`src/rtl/usr_shift_sequencer_if.sv`:
```
// usr_shift_sequencer_if
//   Bus bundle for the universal shift sequencer.
//   Ports (from the master side):
//     OP[2:0]        operation select
//     D[0:WIDTH-1]   parallel load data, bit 0 is the MSB/sign
//     S0, SN         serial inputs for SHR / SHL
//     START, CNT     begin a multi-step run of OP for CNT steps
//     ABORT          terminate a run in progress
//     Q, SOUT        register contents and last shifted-out bit
//     BUSY, DONE     run in progress / one-cycle end-of-run pulse
//     dbg_state      sequencer state (0 = IDLE, 1 = RUN)
//   Handshake: START is sampled only while the sequencer is IDLE (including
//   the DONE cycle); while BUSY is high, OP/D/START/CNT are ignored and only
//   ABORT, S0 and SN are observed. DONE marks completion of a run for one cycle.
interface usr_shift_sequencer_if #(
    parameter int WIDTH = 36,
    parameter int CW    = 6
);
    logic [2:0]       OP;
    logic [0:WIDTH-1] D;
    logic             S0;
    logic             SN;
    logic             START;
    logic [CW-1:0]    CNT;
    logic             ABORT;
    logic [0:WIDTH-1] Q;
    logic             SOUT;
    logic             BUSY;
    logic             DONE;
    logic             dbg_state;

    modport master (
        output OP, D, S0, SN, START, CNT, ABORT,
        input  Q, SOUT, BUSY, DONE, dbg_state
    );

    modport slave (
        input  OP, D, S0, SN, START, CNT, ABORT,
        output Q, SOUT, BUSY, DONE, dbg_state
    );
endinterface

```
`src/rtl/usr_shift_sequencer.sv`:
```
// usr_shift_sequencer
//   Universal shift register with a built-in shift-count sequencer.
//   Single-step ops (load/shift/rotate/arith-shift/hold) execute once per
//   clock in IDLE; START with a shift/rotate op runs CNT one-bit steps.
//   Ports:
//     CLK    clock, all state updates on posedge
//     RESET  asynchronous, active-high reset
//     bus    usr_shift_sequencer_if.slave (OP, D, S0, SN, START, CNT, ABORT,
//            Q, SOUT, BUSY, DONE, dbg_state)
//   Bit numbering is [0:WIDTH-1] with bit 0 the MSB/sign bit.
module usr_shift_sequencer #(
    parameter int WIDTH = 36,
    parameter int CW    = 6
) (
    input  logic                  CLK,
    input  logic                  RESET,
    usr_shift_sequencer_if.slave  bus
);

    localparam logic [2:0] OP_LOAD = 3'b000;
    localparam logic [2:0] OP_SHR  = 3'b001;
    localparam logic [2:0] OP_SHL  = 3'b010;
    localparam logic [2:0] OP_HOLD = 3'b011;
    localparam logic [2:0] OP_ROTR = 3'b100;
    localparam logic [2:0] OP_ROTL = 3'b101;
    localparam logic [2:0] OP_ASHR = 3'b110;
    localparam logic [2:0] OP_ASHL = 3'b111;

    typedef enum logic {S_IDLE, S_RUN} state_t;

    state_t           state;
    logic [0:WIDTH-1] q_r;
    logic             sout_r;
    logic             busy_r;
    logic             done_r;
    logic [CW-1:0]    rem_r;
    logic [2:0]       run_op_r;

    logic [2:0]       step_op;
    logic [0:WIDTH-1] step_q;
    logic             step_sout;
    logic             start_ok;

    // In RUN the latched op drives the step; in IDLE the live OP does.
    assign step_op  = (state == S_RUN) ? run_op_r : bus.OP;
    assign start_ok = bus.START && (bus.OP != OP_LOAD) && (bus.OP != OP_HOLD);

    // One-bit step result for the selected op; LOAD/HOLD keep SOUT.
    always_comb begin
        step_q    = q_r;
        step_sout = sout_r;
        case (step_op)
            OP_LOAD: step_q = bus.D;
            OP_SHR: begin
                step_q    = {bus.S0, q_r[0:WIDTH-2]};
                step_sout = q_r[WIDTH-1];
            end
            OP_SHL: begin
                step_q    = {q_r[1:WIDTH-1], bus.SN};
                step_sout = q_r[0];
            end
            OP_ROTR: begin
                step_q    = {q_r[WIDTH-1], q_r[0:WIDTH-2]};
                step_sout = q_r[WIDTH-1];
            end
            OP_ROTL: begin
                step_q    = {q_r[1:WIDTH-1], q_r[0]};
                step_sout = q_r[0];
            end
            OP_ASHR: begin
                step_q    = {q_r[0], q_r[0:WIDTH-2]};
                step_sout = q_r[WIDTH-1];
            end
            OP_ASHL: begin
                // Sign bit stays put; magnitude bits move toward it.
                step_q    = {q_r[0], q_r[2:WIDTH-1], 1'b0};
                step_sout = q_r[1];
            end
            default: begin
                step_q    = q_r;
                step_sout = sout_r;
            end
        endcase
    end

    always_ff @(posedge CLK or posedge RESET) begin
        if (RESET) begin
            state    <= S_IDLE;
            q_r      <= '0;
            sout_r   <= 1'b0;
            busy_r   <= 1'b0;
            done_r   <= 1'b0;
            rem_r    <= '0;
            run_op_r <= OP_HOLD;
        end else begin
            done_r <= 1'b0;
            case (state)
                S_IDLE: begin
                    q_r    <= step_q;
                    sout_r <= step_sout;
                    if (start_ok) begin
                        run_op_r <= bus.OP;
                        if (bus.CNT == '0) begin
                            // Zero-length run: no step, just report completion.
                            q_r    <= q_r;
                            sout_r <= sout_r;
                            done_r <= 1'b1;
                        end else if (bus.CNT == CW'(1)) begin
                            done_r <= 1'b1;
                        end else begin
                            // First step happens on this edge, so n-1 remain.
                            rem_r  <= bus.CNT - CW'(1);
                            state  <= S_RUN;
                            busy_r <= 1'b1;
                        end
                    end
                end
                S_RUN: begin
                    if (bus.ABORT) begin
                        state  <= S_IDLE;
                        rem_r  <= '0;
                        busy_r <= 1'b0;
                    end else begin
                        q_r    <= step_q;
                        sout_r <= step_sout;
                        rem_r  <= rem_r - CW'(1);
                        if (rem_r == CW'(1)) begin
                            state  <= S_IDLE;
                            busy_r <= 1'b0;
                            done_r <= 1'b1;
                        end
                    end
                end
                default: begin
                    state  <= S_IDLE;
                    busy_r <= 1'b0;
                end
            endcase
        end
    end

    assign bus.Q         = q_r;
    assign bus.SOUT      = sout_r;
    assign bus.BUSY      = busy_r;
    assign bus.DONE      = done_r;
    assign bus.dbg_state = (state == S_RUN);

endmodule
```
`src/flat_wrapper.sv`:
```
// flat-port wrapper written by rule: the top's interface ports become plain ports
module usr_shift_sequencer_flat 
#(
    parameter int WIDTH = 36,
    parameter int CW    = 6
)
  (CLK, RESET, bus_OP, bus_D, bus_S0, bus_SN, bus_START, bus_CNT, bus_ABORT, bus_Q, bus_SOUT, bus_BUSY, bus_DONE, bus_dbg_state);
  usr_shift_sequencer_if #(.WIDTH(WIDTH), .CW(CW)) bus_i ();
  input  logic CLK;
  input  logic RESET;
  input wire logic [$bits(bus_i.OP)-1:0] bus_OP;
  input wire logic [$bits(bus_i.D)-1:0] bus_D;
  input wire logic [$bits(bus_i.S0)-1:0] bus_S0;
  input wire logic [$bits(bus_i.SN)-1:0] bus_SN;
  input wire logic [$bits(bus_i.START)-1:0] bus_START;
  input wire logic [$bits(bus_i.CNT)-1:0] bus_CNT;
  input wire logic [$bits(bus_i.ABORT)-1:0] bus_ABORT;
  output wire logic [$bits(bus_i.Q)-1:0] bus_Q;
  output wire logic [$bits(bus_i.SOUT)-1:0] bus_SOUT;
  output wire logic [$bits(bus_i.BUSY)-1:0] bus_BUSY;
  output wire logic [$bits(bus_i.DONE)-1:0] bus_DONE;
  output wire logic [$bits(bus_i.dbg_state)-1:0] bus_dbg_state;
  assign bus_i.OP = bus_OP;
  assign bus_i.D = bus_D;
  assign bus_i.S0 = bus_S0;
  assign bus_i.SN = bus_SN;
  assign bus_i.START = bus_START;
  assign bus_i.CNT = bus_CNT;
  assign bus_i.ABORT = bus_ABORT;
  assign bus_Q = bus_i.Q;
  assign bus_SOUT = bus_i.SOUT;
  assign bus_BUSY = bus_i.BUSY;
  assign bus_DONE = bus_i.DONE;
  assign bus_dbg_state = bus_i.dbg_state;
  usr_shift_sequencer #(.WIDTH(WIDTH), .CW(CW)) u_core (.CLK(CLK), .RESET(RESET), .bus(bus_i));
endmodule
```
`config.mk`:
```
export PLATFORM = ihp-sg13g2
export DESIGN_NAME = usr_shift_sequencer_flat
export DESIGN_NICKNAME = d
export VERILOG_FILES = /design/src/rtl/usr_shift_sequencer_if.sv /design/src/rtl/usr_shift_sequencer.sv /design/src/flat_wrapper.sv
export SDC_FILE = /design/constraint.sdc
export NUM_CORES = 1
export LEC_CHECK = 0
export BUFFER_PORTS_ARGS = -buffer_cell sg13g2_buf_4
export CAP_MARGIN = 40
export CORE_MARGIN = 24
export CORE_UTILIZATION = 45
export DETAILED_ROUTE_END_ITERATION = 10
export PLACE_DENSITY_LB_ADDON = 0.25
export SETUP_SLACK_MARGIN = 0.02
export SLEW_MARGIN = 10
export SYNTH_ARGS = -nofsm -noshare
export SYNTH_HDL_FRONTEND = slang
export SYNTH_SLANG_ARGS = --single-unit
```
`constraint.sdc`:
```
create_clock -name CLK -period 2.88 [get_ports CLK]
set_input_delay 0.288 -clock CLK [delete_from_list [all_inputs] [get_ports CLK]]
set_output_delay 0.288 -clock CLK [all_outputs]
set_load 0.05 [all_outputs]
```
==> summary.md, run 1 <==
| Metric | Value |
|---|---|
| Reg2reg setup slack | `1.06 ns` |
| Reg-to-Reg Start | `u_core.bus.dbg_state$_DFF_PP0_` |
| Period utilisation layout | `63.3%` |
| Buffering stage count on the worst path with inverters included | `3` |
| Cell-by-cell listing of the critical path | `buf_1 -> mux2_1 -> and3_1 -> a21oi_1 -> buf_1 -> buf_1 -> o21ai_1 -> o21ai_1` |
| Leading cell type in the layout, fill and taps excluded | `sg13g2_o21ai_1` |
| Compound-cell area share of the yosys netlist | `24.7%` |
| Diode count | `0` |
| I/O pin total | `91` |
| Area of the die | `25000 um^2` |
| Count of nets after finishing | `524` |
| Largest cells by area after synthesis | `sg13g2_dfrbpq_1 44%, sg13g2_o21ai_1 19%, sg13g2_or2_1 6.3%` |
| Detailed-route wire length | `12500 um` |
| Number of fill cells in the layout | `652` |
| Total overflow reported by the global router | `0` |
| Layer with the highest usage after global routing | `Metal2` |
| Post-synthesis net count | `413` |
| Number of unique standard cell types used by synthesis | `32` |
| Critical R2R Capture | `u_core.bus.Q[15]$_DFFE_PP0P_` |
| Instance count of the mapped netlist | `362` |
| Predominant post-synthesis flop cell | `sg13g2_dfrbpq_1` |
| WL per Instance | `26.0 um` |
| Commonest non-fill, non-tap cells in the layout | `116 x sg13g2_o21ai_1, 99 x sg13g2_buf_4, 49 x sg13g2_dfrbpq_1` |
| Xor/xnor cell area share of the yosys netlist | `2.13%` |
| Multi-input combinational cell area | `2630 um^2` |
| Worst Setup Start Kind | `flop` |
| Synth-to-Final Area Change | `24.6%` |
| TritonCTS clock tree | `built` |
| CTS Sinks | `49` |
| Min-Delay Path Class | `primary input to flop` |
| Cell mode on critical path | `sg13g2_buf_1` |
| Number of warnings issued by yosys | `1` |
| Largest net degree at the start of global routing | `9` |
| Synth area leader | `sg13g2_dfrbpq_1` |
| Critical path class | `flop to flop` |
| Worst Max-Slew Pin Slew | `0.351 ns` |
| Via count | `2939` |
| Global-route wire length before repair | `19300 um` |
| Critical Path Stages | `8` |
| Post-detailed-placement cell area | `6610 um^2` |
| Post-DRT Antenna Nets | `0` |
| Sequential cell area in the final layout | `2400 um^2` |
| Count of input and output buffers | `90` |
| Total standard cell area after synthesis | `5440 um^2` |
| Worst clock skew on the final layout | `0.00565 ns` |
| Dominant combinational cell family by area after synthesis | `compound AO/OA/AOI/OAI gates` |
| 1st-pass router iterations | `4` |
| Setup_tns | `0 ns` |
| Post-cts gate resize count | `0` |
| Number of rows in the core area | `28` |
| Global router's overall resource usage | `6.90%` |
| Cell at the slowest stage of the critical path | `sg13g2_a21oi_1` |
| Category of cells accounting for the largest share of critical-path delay | `buffers and inverters` |
| Worst path arrival time | `1.93 ns` |
| Standby leakage power | `348 nW` |
| Number of buffers between clock root and the deepest sink | `2` |
| Residual DRC | `0` |
| 1st-iter DRT viols | `237` |
| Metal4 Usage GRT | `0.130%` |
| Number of clock buffers inserted by TritonCTS | `9` |
| Count of state elements after synthesis | `49` |
| Number of buffers inserted to repair setup after CTS | `0` |
| Longest individual stage delay on the worst path | `0.28 ns` |
| First element of the critical path | `u_core.bus.dbg_state$_DFF_PP0_` |
| Outcome | `finished, final reports clean` |
| Clock latency of the later-clocked register in the worst-skew pair | `0.24 ns` |
| Post-DR vias/cell | `6.15` |
| Reg clk slew, reported paths | `0.05 ns` |
| Number of buffers inserted for hold repair after clock tree synthesis | `0` |
| Fraction of the yosys area taken by sequential cells | `44.1%` |
| Routability congestion estimate | `0.508` |
| Effective utilization at floorplan | `46.8%` |
| Fraction of Metal2 tracks used by global routing | `17.0%` |
| Area of the core | `11600 um^2` |
| Number of H-tree branching levels | `3` |
| Critical path destination | `u_core.bus.Q[15]$_DFFE_PP0P_` |
| Final number of max-transition violations | `0` |
| Power per Cell Area | `513 nW/um^2` |
| DIE HEIGHT | `158 um` |
| Max Clk Rate | `548 MHz` |
| Final hold viol count | `0` |
| Total of endpoints with negative setup slack in the final report | `0` |
| Mean instance size in the synthesized netlist | `15.0 um^2` |
| Post-synth top area share | `44.1%` |
| Largest vdd supply drop | `4.59 mV` |
| Worst r2r path cells | `8` |
| Slew headroom | `86.0%` |
| Pins over their fanout limit | `0` |
| Max-cap violation count | `0` |
| Detailed Place HPWL | `10200 um` |
| GR Layer Usage Metal3 | `11.1%` |
| Time the final worst path needs with I/O delays and setup | `1.82 ns` |
| Simple-gate share of the synthesized area | `20.0%` |
| Endpoint type of the worst setup path | `flop` |
| Antenna violations before repair | `0` |
| CP max FO | `8` |
| Number of tap cells inserted | `0` |
| Library cell used as clock root buffer | `sg13g2_buf_4` |
| RSZ-0062 raised after global routing | `false` |
| Critical path required time | `2.99 ns` |
| Portion of netlist area occupied by mux cells | `1.37%` |
| Fin Hold WS | `0.216 ns` |
| Share of layout cells above drive strength 1 | `21.8%` |
| Area of all placed cells without fillers | `6780 um^2` |
| X dimension of the die | `158 um` |
| Via count of the first global-routing pass | `2938` |
-- final cells by class --
type | count | share of cell area (%)
sequential | 49 | 35.4
timing repair buffer | 121 | 22.6
multi-input combinational | 282 | 38.7
inverter | 10 | 0.829
clock inverter | 7 | 0.562
clock buffer | 9 | 1.93
-- power by group --
part           switching (mW)  internal (mW)
registers               0.228           1.37
clock network           0.155          0.122
logic                    1.00          0.601
total                    1.39           2.10
-- worst min-delay path by stage --
stage	startpoint	endpoint	slack [ns]	cells after the start
final	bus_OP[1]	u_core.run_op_r[1]$_DFFE_PP1P_	0.22	2
after global routing	bus_OP[1]	u_core.run_op_r[1]$_DFFE_PP1P_	0.20	2
after CTS	bus_OP[1]	u_core.run_op_r[1]$_DFFE_PP1P_	0.21	2
after detailed placement	u_core.rem_r[2]$_DFFE_PP0P_	u_core.rem_r[2]$_DFFE_PP0P_	0.31	2
after global placement	u_core.rem_r[2]$_DFFE_PP0P_	u_core.rem_r[2]$_DFFE_PP0P_	0.30	2
after floorplan	u_core.rem_r[2]$_DFFE_PP0P_	u_core.rem_r[2]$_DFFE_PP0P_	0.28	2
-- per-stage QoR --
stage	util [%]	std cells	total power, mW	worst slack [ns]
floorplan	-	362	2.70	1.52
global placement	56.8	462	3.19	1.15
detailed placement	56.8	462	3.22	1.04
CTS	58.3	478	3.50	1.07
global route	58.3	478	3.69	0.863
finish	58.3	478	3.48	1.06
-- logic make-up after synthesis --
family,after synthesis
simple gates,127
flops,49
xor+xnor,8
compound gates,143
buf+inv,31
mux,4
-- worst reg2reg max path: cells and delay by family, from the launching register on --
kind | cells | stage delay (ns)
AO/OA/AOI/OAI | 3 | 0.49
buffers and inverters | 3 | 0.63
multiplexers | 1 | 0.23
flip-flops | 1 | 0.23
AND/OR/NAND/NOR | 1 | 0.11
-- routing by layer --
metal	wire [um]	vias up	part of all wire (%)
Metal2	6360	1333	51
Metal3	5750	84	46
Metal1	-	1522	-
Metal5	0	-	0
Metal4	346	0	2.8
-- cell usage after synthesis (all sizes together), types with 6 or more instances --
cell type  number
inv            10
nor2           13
xnor2           6
dfrbpq         49
or2            38
nand2          46
a22oi           7
o21ai         116
a21oi          14
buf            21
nand2b          8
-- flip-flops by register name, indices dropped and copies added (netlist names) --
signal and count:
u_core.bus.Q 36, u_core.rem_r 6, u_core.run_op_r 3, u_core.bus.BUSY 1
u_core.bus.DONE 1, u_core.bus.SOUT 1, u_core.bus.dbg_state 1
Power figures use the tool's default switching activity.
==> inputs of run 2 (changes only) <==
Settings changed: ABC_AREA set to 1.
Clock period 2.88 ns to 1.85 ns, I/O delays scaled along.
==> run 2 against run 1 <==
  * Sequential cell count stayed put
  * First-iteration DRC count is 32% lower
  * Core utilization decreased by 1.6 points
  * Setup slack worse by 0.85 ns
  * Via count rose by 15%
  * Cell area grew 12%
  * Critical path type unchanged
  * Clock power up 57%
  * Largest cell class unchanged
  * Global-route usage is essentially flat
  * Clock skew shrank 0.0018 ns
  * Die area increased by 12%
==> summary.md, run 2 <==
| Metric | Value |
|---|---|
| Sequential cell area in the final layout | `2400 um^2 (unchanged)` |
| Number of rows in the core area | `30 (+7.1%)` |
| Fraction of the yosys area taken by sequential cells | `37.8% (-6.3 points)` |
| Detail Route Metal3 WL | `6670 um (+16%)` |
| Library cell used as clock root buffer | `sg13g2_buf_4` |
| Total of endpoints with negative setup slack in the final report | `0 (unchanged)` |
| Outcome | `finished, final reports clean` |
| Detailed-route wire length | `14100 um (+13%)` |
| TritonCTS clock tree | `built` |
| Number of buffers between clock root and the deepest sink | `2 (unchanged)` |
| Endpoint type of the worst setup path | `flop` |
| Setup ws final | `0.208 ns (-0.848 ns)` |
| Global router's overall resource usage | `6.87% (-0.037 points)` |
| Cell at the slowest stage of the critical path | `sg13g2_dfrbpq_1` |
| Cell mode on critical path | `sg13g2_nand2_1` |
| Number of fill cells in the layout | `799 (+23%)` |
| Time the final worst path needs with I/O delays and setup | `1.64 ns (-0.182 ns)` |
| Area of the core | `13400 um^2 (+16%)` |
| Leading cell type in the layout, fill and taps excluded | `sg13g2_nand2_1` |
| Number of buffers inserted to repair setup after CTS | `0 (unchanged)` |
| Instance count of the mapped netlist | `473 (+31%)` |
| Reg clk slew, reported paths | `0.05 ns (about the same)` |
| RSZ-0062 raised after global routing | `false` |
| Largest cells by area after synthesis | `sg13g2_dfrbpq_1 38%, sg13g2_nand3_1 16%, sg13g2_nand2_1 15%` |
| Largest vdd supply drop | `17.5 mV (+280%)` |
| Worst Max-Slew Pin Slew | `0.260 ns (-0.0918 ns)` |
| Min-Delay Path Class | `primary input to flop` |
| Number of buffers inserted for hold repair after clock tree synthesis | `0 (unchanged)` |
| Number of unique standard cell types used by synthesis | `25 (-22%)` |
| Number of H-tree branching levels | `3 (unchanged)` |
| Share of layout cells above drive strength 1 | `28.8% (+7.1 points)` |
| Post-synthesis net count | `524 (+27%)` |
| Post-DR vias/cell | `5.66 (-7.9%)` |
| 1st-iter DRT viols | `161 (-32%)` |
| Detailed Place HPWL | `11500 um (+13%)` |
| Number of flip-flops under the largest register name | `36 (unchanged)` |
| I/O pin total | `91 (unchanged)` |
| WL per Instance | `23.6 um (-9.5%)` |
| Diode count | `0 (unchanged)` |
| Clock latency of the later-clocked register in the worst-skew pair | `0.23 ns (about the same)` |
| Synth-to-Final Area Change | `19.9%` |
| Critical path required time | `1.97 ns (-1.02 ns)` |
| CTS Sinks | `49 (unchanged)` |
| Max Clk Rate | `609 MHz (+11%)` |
| Total overflow reported by the global router | `0 (unchanged)` |
| Global-route wire length before repair | `22400 um (+16%)` |
| Final number of max-transition violations | `0 (unchanged)` |
| Routability congestion estimate | `0.534 (+5.0%)` |
| Multi-input combinational cell area | `3220 um^2 (+23%)` |
| Antenna violations before repair | `0 (unchanged)` |
| Category of cells accounting for the largest share of critical-path delay | `simple AND/OR/NAND/NOR gates` |
| Post-cts gate resize count | `0 (unchanged)` |
| Overall power after layout | `5.59 mW (+61%)` |
| Buffering stage count on the worst path with inverters included | `4 (+1)` |
| Max-cap violation count | `0 (unchanged)` |
| Worst setup slack before clock tree synthesis | `0.253 ns (-0.788 ns)` |
| Most instantiated cells after synthesis | `127 x sg13g2_nand2_1, 115 x sg13g2_nand3_1, 62 x sg13g2_nand2_2` |
| Predominant post-synthesis flop cell | `sg13g2_dfrbpq_1` |
| Longest individual stage delay on the worst path | `0.24 ns (-0.04 ns)` |
| Metal4 wire length | `166 um (-52%)` |
| Mean instance size in the synthesized netlist | `13.4 um^2 (-11%)` |
| Worst clock skew on the final layout | `0.00382 ns (-0.00183 ns)` |
| Count of input and output buffers | `90 (unchanged)` |
| Critical path class | `flop to flop` |
| Standby leakage power | `407 nW (+17%)` |
| Worst path arrival time | `1.76 ns (-0.17 ns)` |
| Number of warnings issued by yosys | `1 (unchanged)` |
| Slew headroom | `89.6% (+3.7 points)` |
| Post-synth top area share | `37.8% (-6.3 points)` |
| Post-DRT Antenna Nets | `0 (unchanged)` |
| Residual DRC | `0 (unchanged)` |
| Via count | `3379 (+15%)` |
| Worst Setup Start Kind | `flop` |
| DRT Metal2 WL | `7230 um (+14%)` |
| Synth area leader | `sg13g2_dfrbpq_1` |
| Area of the die | `27800 um^2 (+12%)` |
| CP max FO | `8 (unchanged)` |
| Via count of the first global-routing pass | `3434 (+17%)` |
| Final hold viol count | `0 (unchanged)` |
| Effective utilization at floorplan | `47.3% (+0.49 points)` |
| Largest net degree at the start of global routing | `9 (unchanged)` |
| Power per Cell Area | `734 nW/um^2 (+43%)` |
| Number of tap cells inserted | `0 (unchanged)` |
| X dimension of the die | `167 um (+5.6%)` |
| Count of nets after finishing | `643 (+23%)` |
| Cell-by-cell listing of the critical path | `buf_1 -> inv_2 -> nand2_1 -> nand2_1 -> nand2_1 -> buf_1 -> buf_1 -> nand3_1 -> nand3_1 -> nand2_1 -> nand2_2` |
| Most numerous cell in the Yosys netlist | `sg13g2_nand2_1` |
| Pins over their fanout limit | `0 (unchanged)` |
| Count of state elements after synthesis | `49 (unchanged)` |
| DIE HEIGHT | `167 um (+5.6%)` |
| Period utilisation layout | `88.7% (+25 points)` |
| Number of clock buffers inserted by TritonCTS | `9 (unchanged)` |
| Setup_tns | `0 ns (unchanged)` |
| 1st-pass router iterations | `4 (unchanged)` |
| Commonest non-fill, non-tap cells in the layout | `127 x sg13g2_nand2_1, 115 x sg13g2_nand3_1, 99 x sg13g2_buf_4` |
| Total standard cell area after synthesis | `6350 um^2 (+17%)` |
[run 2: changes by cell type after synthesis, sizes merged, moves of 9 or more]
cell,previous run,this run
o21ai,116,14
nand3,2,115
nand2,46,189
buf,21,30
or2,38,0
inv,10,28
[run 2: area by class of cell]
class                           count  area share (%)
Inverter                           28            2.21
Sequential cell                    49            31.5
Clock buffer                        9            1.71
Clock inverter                      7           0.500
Multi-Input combinational cell    366            42.2
Timing Repair Buffer              138            21.8
[run 2: layer usage]
metal	GRT usage, %	vias up	share of wire, %
Metal4	0	0	1.2
Metal3	11.4	43	47
Metal2	16.6	1522	51
Metal5	0	-	0
Metal1	-	1814	-
[run 2: final timing paths]
path                                                start                             end  slack [ns]  cells after the start
max reg2reg                u_core.bus.dbg_state$_DFF_PP0_    u_core.bus.Q[28]$_DFFE_PP0P_        0.21                     11
min reg2reg                   u_core.bus.BUSY$_DFFE_PP0P_     u_core.bus.BUSY$_DFFE_PP0P_        0.30                      2
min in group asynchronous                           RESET    u_core.bus.Q[33]$_DFFE_PP0P_        0.31                      2
min                                             bus_OP[1]  u_core.run_op_r[1]$_DFFE_PP1P_        0.12                      2
max in group asynchronous                           RESET    u_core.bus.Q[14]$_DFFE_PP0P_        1.04                      4
max                        u_core.bus.dbg_state$_DFF_PP0_    u_core.bus.Q[28]$_DFFE_PP0P_        0.21                     11
[run 2: metrics by stage]
step / cells / hold slack (ns) / utilization [%] / instance area [um^2]
floorplan: 473 / 0.266 / - / 6350
global placement: 581 / 0.280 / 55.4 / 7450
detailed placement: 581 / 0.283 / 55.4 / 7450
CTS: 597 / 0.102 / 56.7 / 7620
global route: 597 / 0.0776 / 56.7 / 7620
finish: 597 / 0.118 / 56.7 / 7620
[run 2: cells by family (layout without fill, tap and decap cells)]
logic type             Yosys count  after routing  synth area share (%)
AND/OR/NAND/NOR                338            338                  46.2
buffers and inverters           58            182                  11.6
flip-flops                      49             49                  37.8
AO/OA/AOI/OAI                   24             24                  3.48
XOR/XNOR                         3              3                 0.685
multiplexers                     1              1                 0.286
[run 2: where the power goes]
part	total (mW)	switching, mW	internal, mW
combinational	2.73	1.71	1.02
sequential	2.43	0.343	2.09
clock	0.437	0.246	0.191
total	5.59	2.30	3.29
==> inputs of run 3 (changes only) <==
Settings changed: ABC_AREA 1 to unset, SLEW_MARGIN 10 to 20.
==> run 3 against run 2 <==
  * Clock power up 2%
  * Combinational power down 7%
  * Register-to-register slack better by 0.06 ns
  * Global-route usage up 0.19 points
  * Worst hold slack worse by 0.0037 ns
  * Non-clock buffer count down 10
  * Cell count down 19%
  * Via count down 14%
  * Wire length down 7.9%
  * Die area down 10%
==> summary.md, run 3 (same netlist as run 1, synthesis figures left out) <==
| Metric | Value |
|---|---|
| Diode count | `0 (unchanged)` |
| Pins over their fanout limit | `0 (unchanged)` |
| Portion of total power attributed to sequential cells | `45.5% (+2.1 points)` |
| Reg clk slew, reported paths | `0.05 ns (about the same)` |
| TritonCTS clock tree | `built` |
| Routability congestion estimate | `0.508 (-4.7%)` |
| Detailed-route wire length | `13000 um (-7.9%)` |
| Final hold viol count | `0 (unchanged)` |
| Number of rows in the core area | `28 (-6.7%)` |
| Number of buffers between clock root and the deepest sink | `2 (unchanged)` |
| Number of buffers inserted to repair setup after CTS | `0 (unchanged)` |
| Reg-to-Reg Start | `u_core.bus.dbg_state$_DFF_PP0_` |
| X dimension of the die | `158 um (-5.3%)` |
| Area of the core | `11600 um^2 (-13%)` |
| Power per Cell Area | `799 nW/um^2 (+8.8%)` |
| Max Clk Rate | `632 MHz (+3.7%)` |
| Setup ws final | `0.267 ns (+0.0585 ns)` |
| RSZ-0062 raised after global routing | `false` |
| Post-DR vias/cell | `5.99 (+5.8%)` |
| Min-Delay Path Class | `primary input to flop` |
| Worst r2r path cells | `8 (-3)` |
| Number of H-tree branching levels | `3 (unchanged)` |
| Clock latency of the later-clocked register in the worst-skew pair | `0.24 ns (about the same)` |
| Largest vdd supply drop | `6.35 mV (-64%)` |
| Antenna violations before repair | `0 (unchanged)` |
| Standby leakage power | `340 nW (-16%)` |
| Worst setup slack before clock tree synthesis | `0.277 ns (+0.0245 ns)` |
| Synth-to-Final Area Change | `26.0%` |
| Critical path class | `flop to flop` |
| Total of endpoints with negative setup slack in the final report | `0 (unchanged)` |
| Total overflow reported by the global router | `0 (unchanged)` |
| Share of layout cells above drive strength 1 | `22.7% (-6.1 points)` |
| Number of clock buffers inserted by TritonCTS | `9 (unchanged)` |
| 1st-pass router iterations | `4 (unchanged)` |
| Reg2reg setup slack | `0.27 ns (+0.06 ns)` |
| CP max FO | `8 (unchanged)` |
| Count of nets after finishing | `531 (-17%)` |
| Post-cts gate resize count | `0 (unchanged)` |
| Number of flip-flops under the largest register name | `36 (unchanged)` |
| Clock group share of total power | `8.1% (+0.3 points)` |
| Share of total power in combinational logic | `46.3% (-2.4 points)` |
| End-of-flow core utilization | `58.9% (+2.3 points)` |
| Worst Hold Path EP | `u_core.run_op_r[0]$_DFFE_PP1P_` |
| Critical path required time | `1.95 ns (-0.02 ns)` |
| DIE HEIGHT | `158 um (-5.3%)` |
| Post-DRT Antenna Nets | `0 (unchanged)` |
| Number of fill cells in the layout | `661 (-17%)` |
| Commonest non-fill, non-tap cells in the layout | `116 x sg13g2_o21ai_1, 101 x sg13g2_buf_4, 49 x sg13g2_dfrbpq_1` |
| Worst Max-Slew Pin Slew | `0.386 ns (+0.127 ns)` |
| Critical R2R Capture | `u_core.bus.Q[22]$_DFFE_PP0P_` |
| Library cell used as clock root buffer | `sg13g2_buf_4` |
| Global router's overall resource usage | `7.05% (+0.19 points)` |
| WL per Instance | `26.7 um (+13%)` |
| Effective utilization at floorplan | `46.8% (-0.49 points)` |
| Time the final worst path needs with I/O delays and setup | `1.58 ns (-0.0585 ns)` |
| Global-route wire length before repair | `19700 um (-12%)` |
| Residual DRC | `0 (unchanged)` |
| Detailed Place HPWL | `10500 um (-8.9%)` |
| Period utilisation layout | `85.6% (-3.2 points)` |
| Via count of the first global-routing pass | `2977 (-13%)` |
| HP Start | `bus_OP[0]` |
| I/O pin total | `91 (unchanged)` |
| Count of input and output buffers | `90 (unchanged)` |
| Max-cap violation count | `0 (unchanged)` |
| Reported net switching power | `2.18 mW (-5.1%)` |
| Worst clock skew on the final layout | `0.00693 ns (+0.00311 ns)` |
| Area of all placed cells without fillers | `6850 um^2 (-10%)` |
| Endpoint type of the worst setup path | `flop` |
| Worst hold stages | `2 (unchanged)` |
| Fin Hold WS | `0.114 ns (-0.00368 ns)` |
| Internal power | `3.29 mW (about the same)` |
| Post-detailed-placement cell area | `6690 um^2 (-10%)` |
| Setup_tns | `0 ns (unchanged)` |
| Worst path arrival time | `1.68 ns (-0.08 ns)` |
| Final number of max-transition violations | `0 (unchanged)` |
| Switching share of power | `39.9% (-1.2 points)` |
| Via count | `2904 (-14%)` |
| Slew headroom | `84.6% (-5.1 points)` |
| Largest net degree at the start of global routing | `9 (unchanged)` |
| Worst Setup Start Kind | `flop` |
| Area of the die | `25000 um^2 (-10%)` |
| 1st-iter DRT viols | `248 (+54%)` |
| Leading cell type in the layout, fill and taps excluded | `sg13g2_o21ai_1` |
| Outcome | `finished, final reports clean` |
| Number of tap cells inserted | `0 (unchanged)` |
| Number of buffers inserted for hold repair after clock tree synthesis | `0 (unchanged)` |
| CTS Sinks | `49 (unchanged)` |
==> run 3: cell count changes in the layout (fill, tap and decap cells not counted), moves of 4 or more <==
cell,previous run,this run
sg13g2_a22oi_1,2,7
sg13g2_inv_1,32,16
sg13g2_a21o_1,0,4
sg13g2_nor2_1,17,13
sg13g2_nand3_1,115,2
sg13g2_buf_1,43,32
sg13g2_nand2_2,62,0
sg13g2_or2_1,0,38
sg13g2_nand2b_1,4,8
sg13g2_o21ai_1,14,116
sg13g2_a21oi_1,8,12
sg13g2_nand2_1,127,46
==> run 3: power by group through the flow <==
stage | clock [mW] | sequential, mW | combinational [mW]
after floorplan | 0 | 3.09 | 1.12
after global placement | 0 | 2.50 | 2.51
after detailed placement | 0 | 2.51 | 2.54
after CTS | 0.449 | 2.50 | 2.56
after global routing | 0.497 | 2.55 | 2.75
final | 0.445 | 2.49 | 2.54
==> run 3: area by class of cell <==
class	instances	area [um^2]	area share (%)
Clock inverter	7	38.1	0.556
Inverter	10	56.2	0.821
Clock buffer	9	131	1.91
Multi-Input combinational cell	282	2630	38.3
Sequential cell	49	2400	35.0
Timing Repair Buffer	128	1600	23.4
==> run 3: layer usage <==
metal   vias to the layer above  wire length [um]  part of all wire [%]  track usage [%]
Metal5                        -                 0                     0                0
Metal4                        0               257                   2.0            0.149
Metal3                       52              5730                    44             11.1
Metal2                     1320              6960                    54             17.7
Metal1                     1532                 -                     -                -
==> run 3: worst max-delay path by stage <==
stage | slack [ns] | to | startpoint | cells after the start
2_1_floorplan | 0.49 | u_core.bus.SOUT$_DFFE_PP0P_ | u_core.bus.dbg_state$_DFF_PP0_ | 8
3_3_place_gp | 0.31 | u_core.bus.Q[12]$_DFFE_PP0P_ | u_core.bus.dbg_state$_DFF_PP0_ | 8
3_5_place_dp | 0.28 | u_core.bus.Q[16]$_DFFE_PP0P_ | bus_OP[0] | 8
4_1_cts | 0.25 | u_core.bus.Q[22]$_DFFE_PP0P_ | u_core.bus.dbg_state$_DFF_PP0_ | 8
5_1_grt | 0.10 | u_core.bus.Q[13]$_DFFE_PP0P_ | u_core.bus.dbg_state$_DFF_PP0_ | 8
6_report | 0.27 | u_core.bus.Q[22]$_DFFE_PP0P_ | u_core.bus.dbg_state$_DFF_PP0_ | 8
==> run 3: critical path, stage by stage (launching register included) <==
cell and delay [ns]:
sg13g2_dfrbpq_1 0.25, sg13g2_buf_1 0.21, sg13g2_inv_2 0.08, sg13g2_a22oi_1 0.32
sg13g2_buf_4 0.23, sg13g2_buf_1 0.10, sg13g2_or2_1 0.08, sg13g2_o21ai_1 0.05
sg13g2_o21ai_1 0.11
==> run 3: metrics by stage <==
| stage | cells | total power, mW |
|---|---|---|
| finish | 485 | 5.47 |
| global route | 485 | 5.80 |
| CTS | 485 | 5.51 |
| detailed placement | 469 | 5.06 |
| global placement | 469 | 5.01 |
| floorplan | 362 | 4.21 |
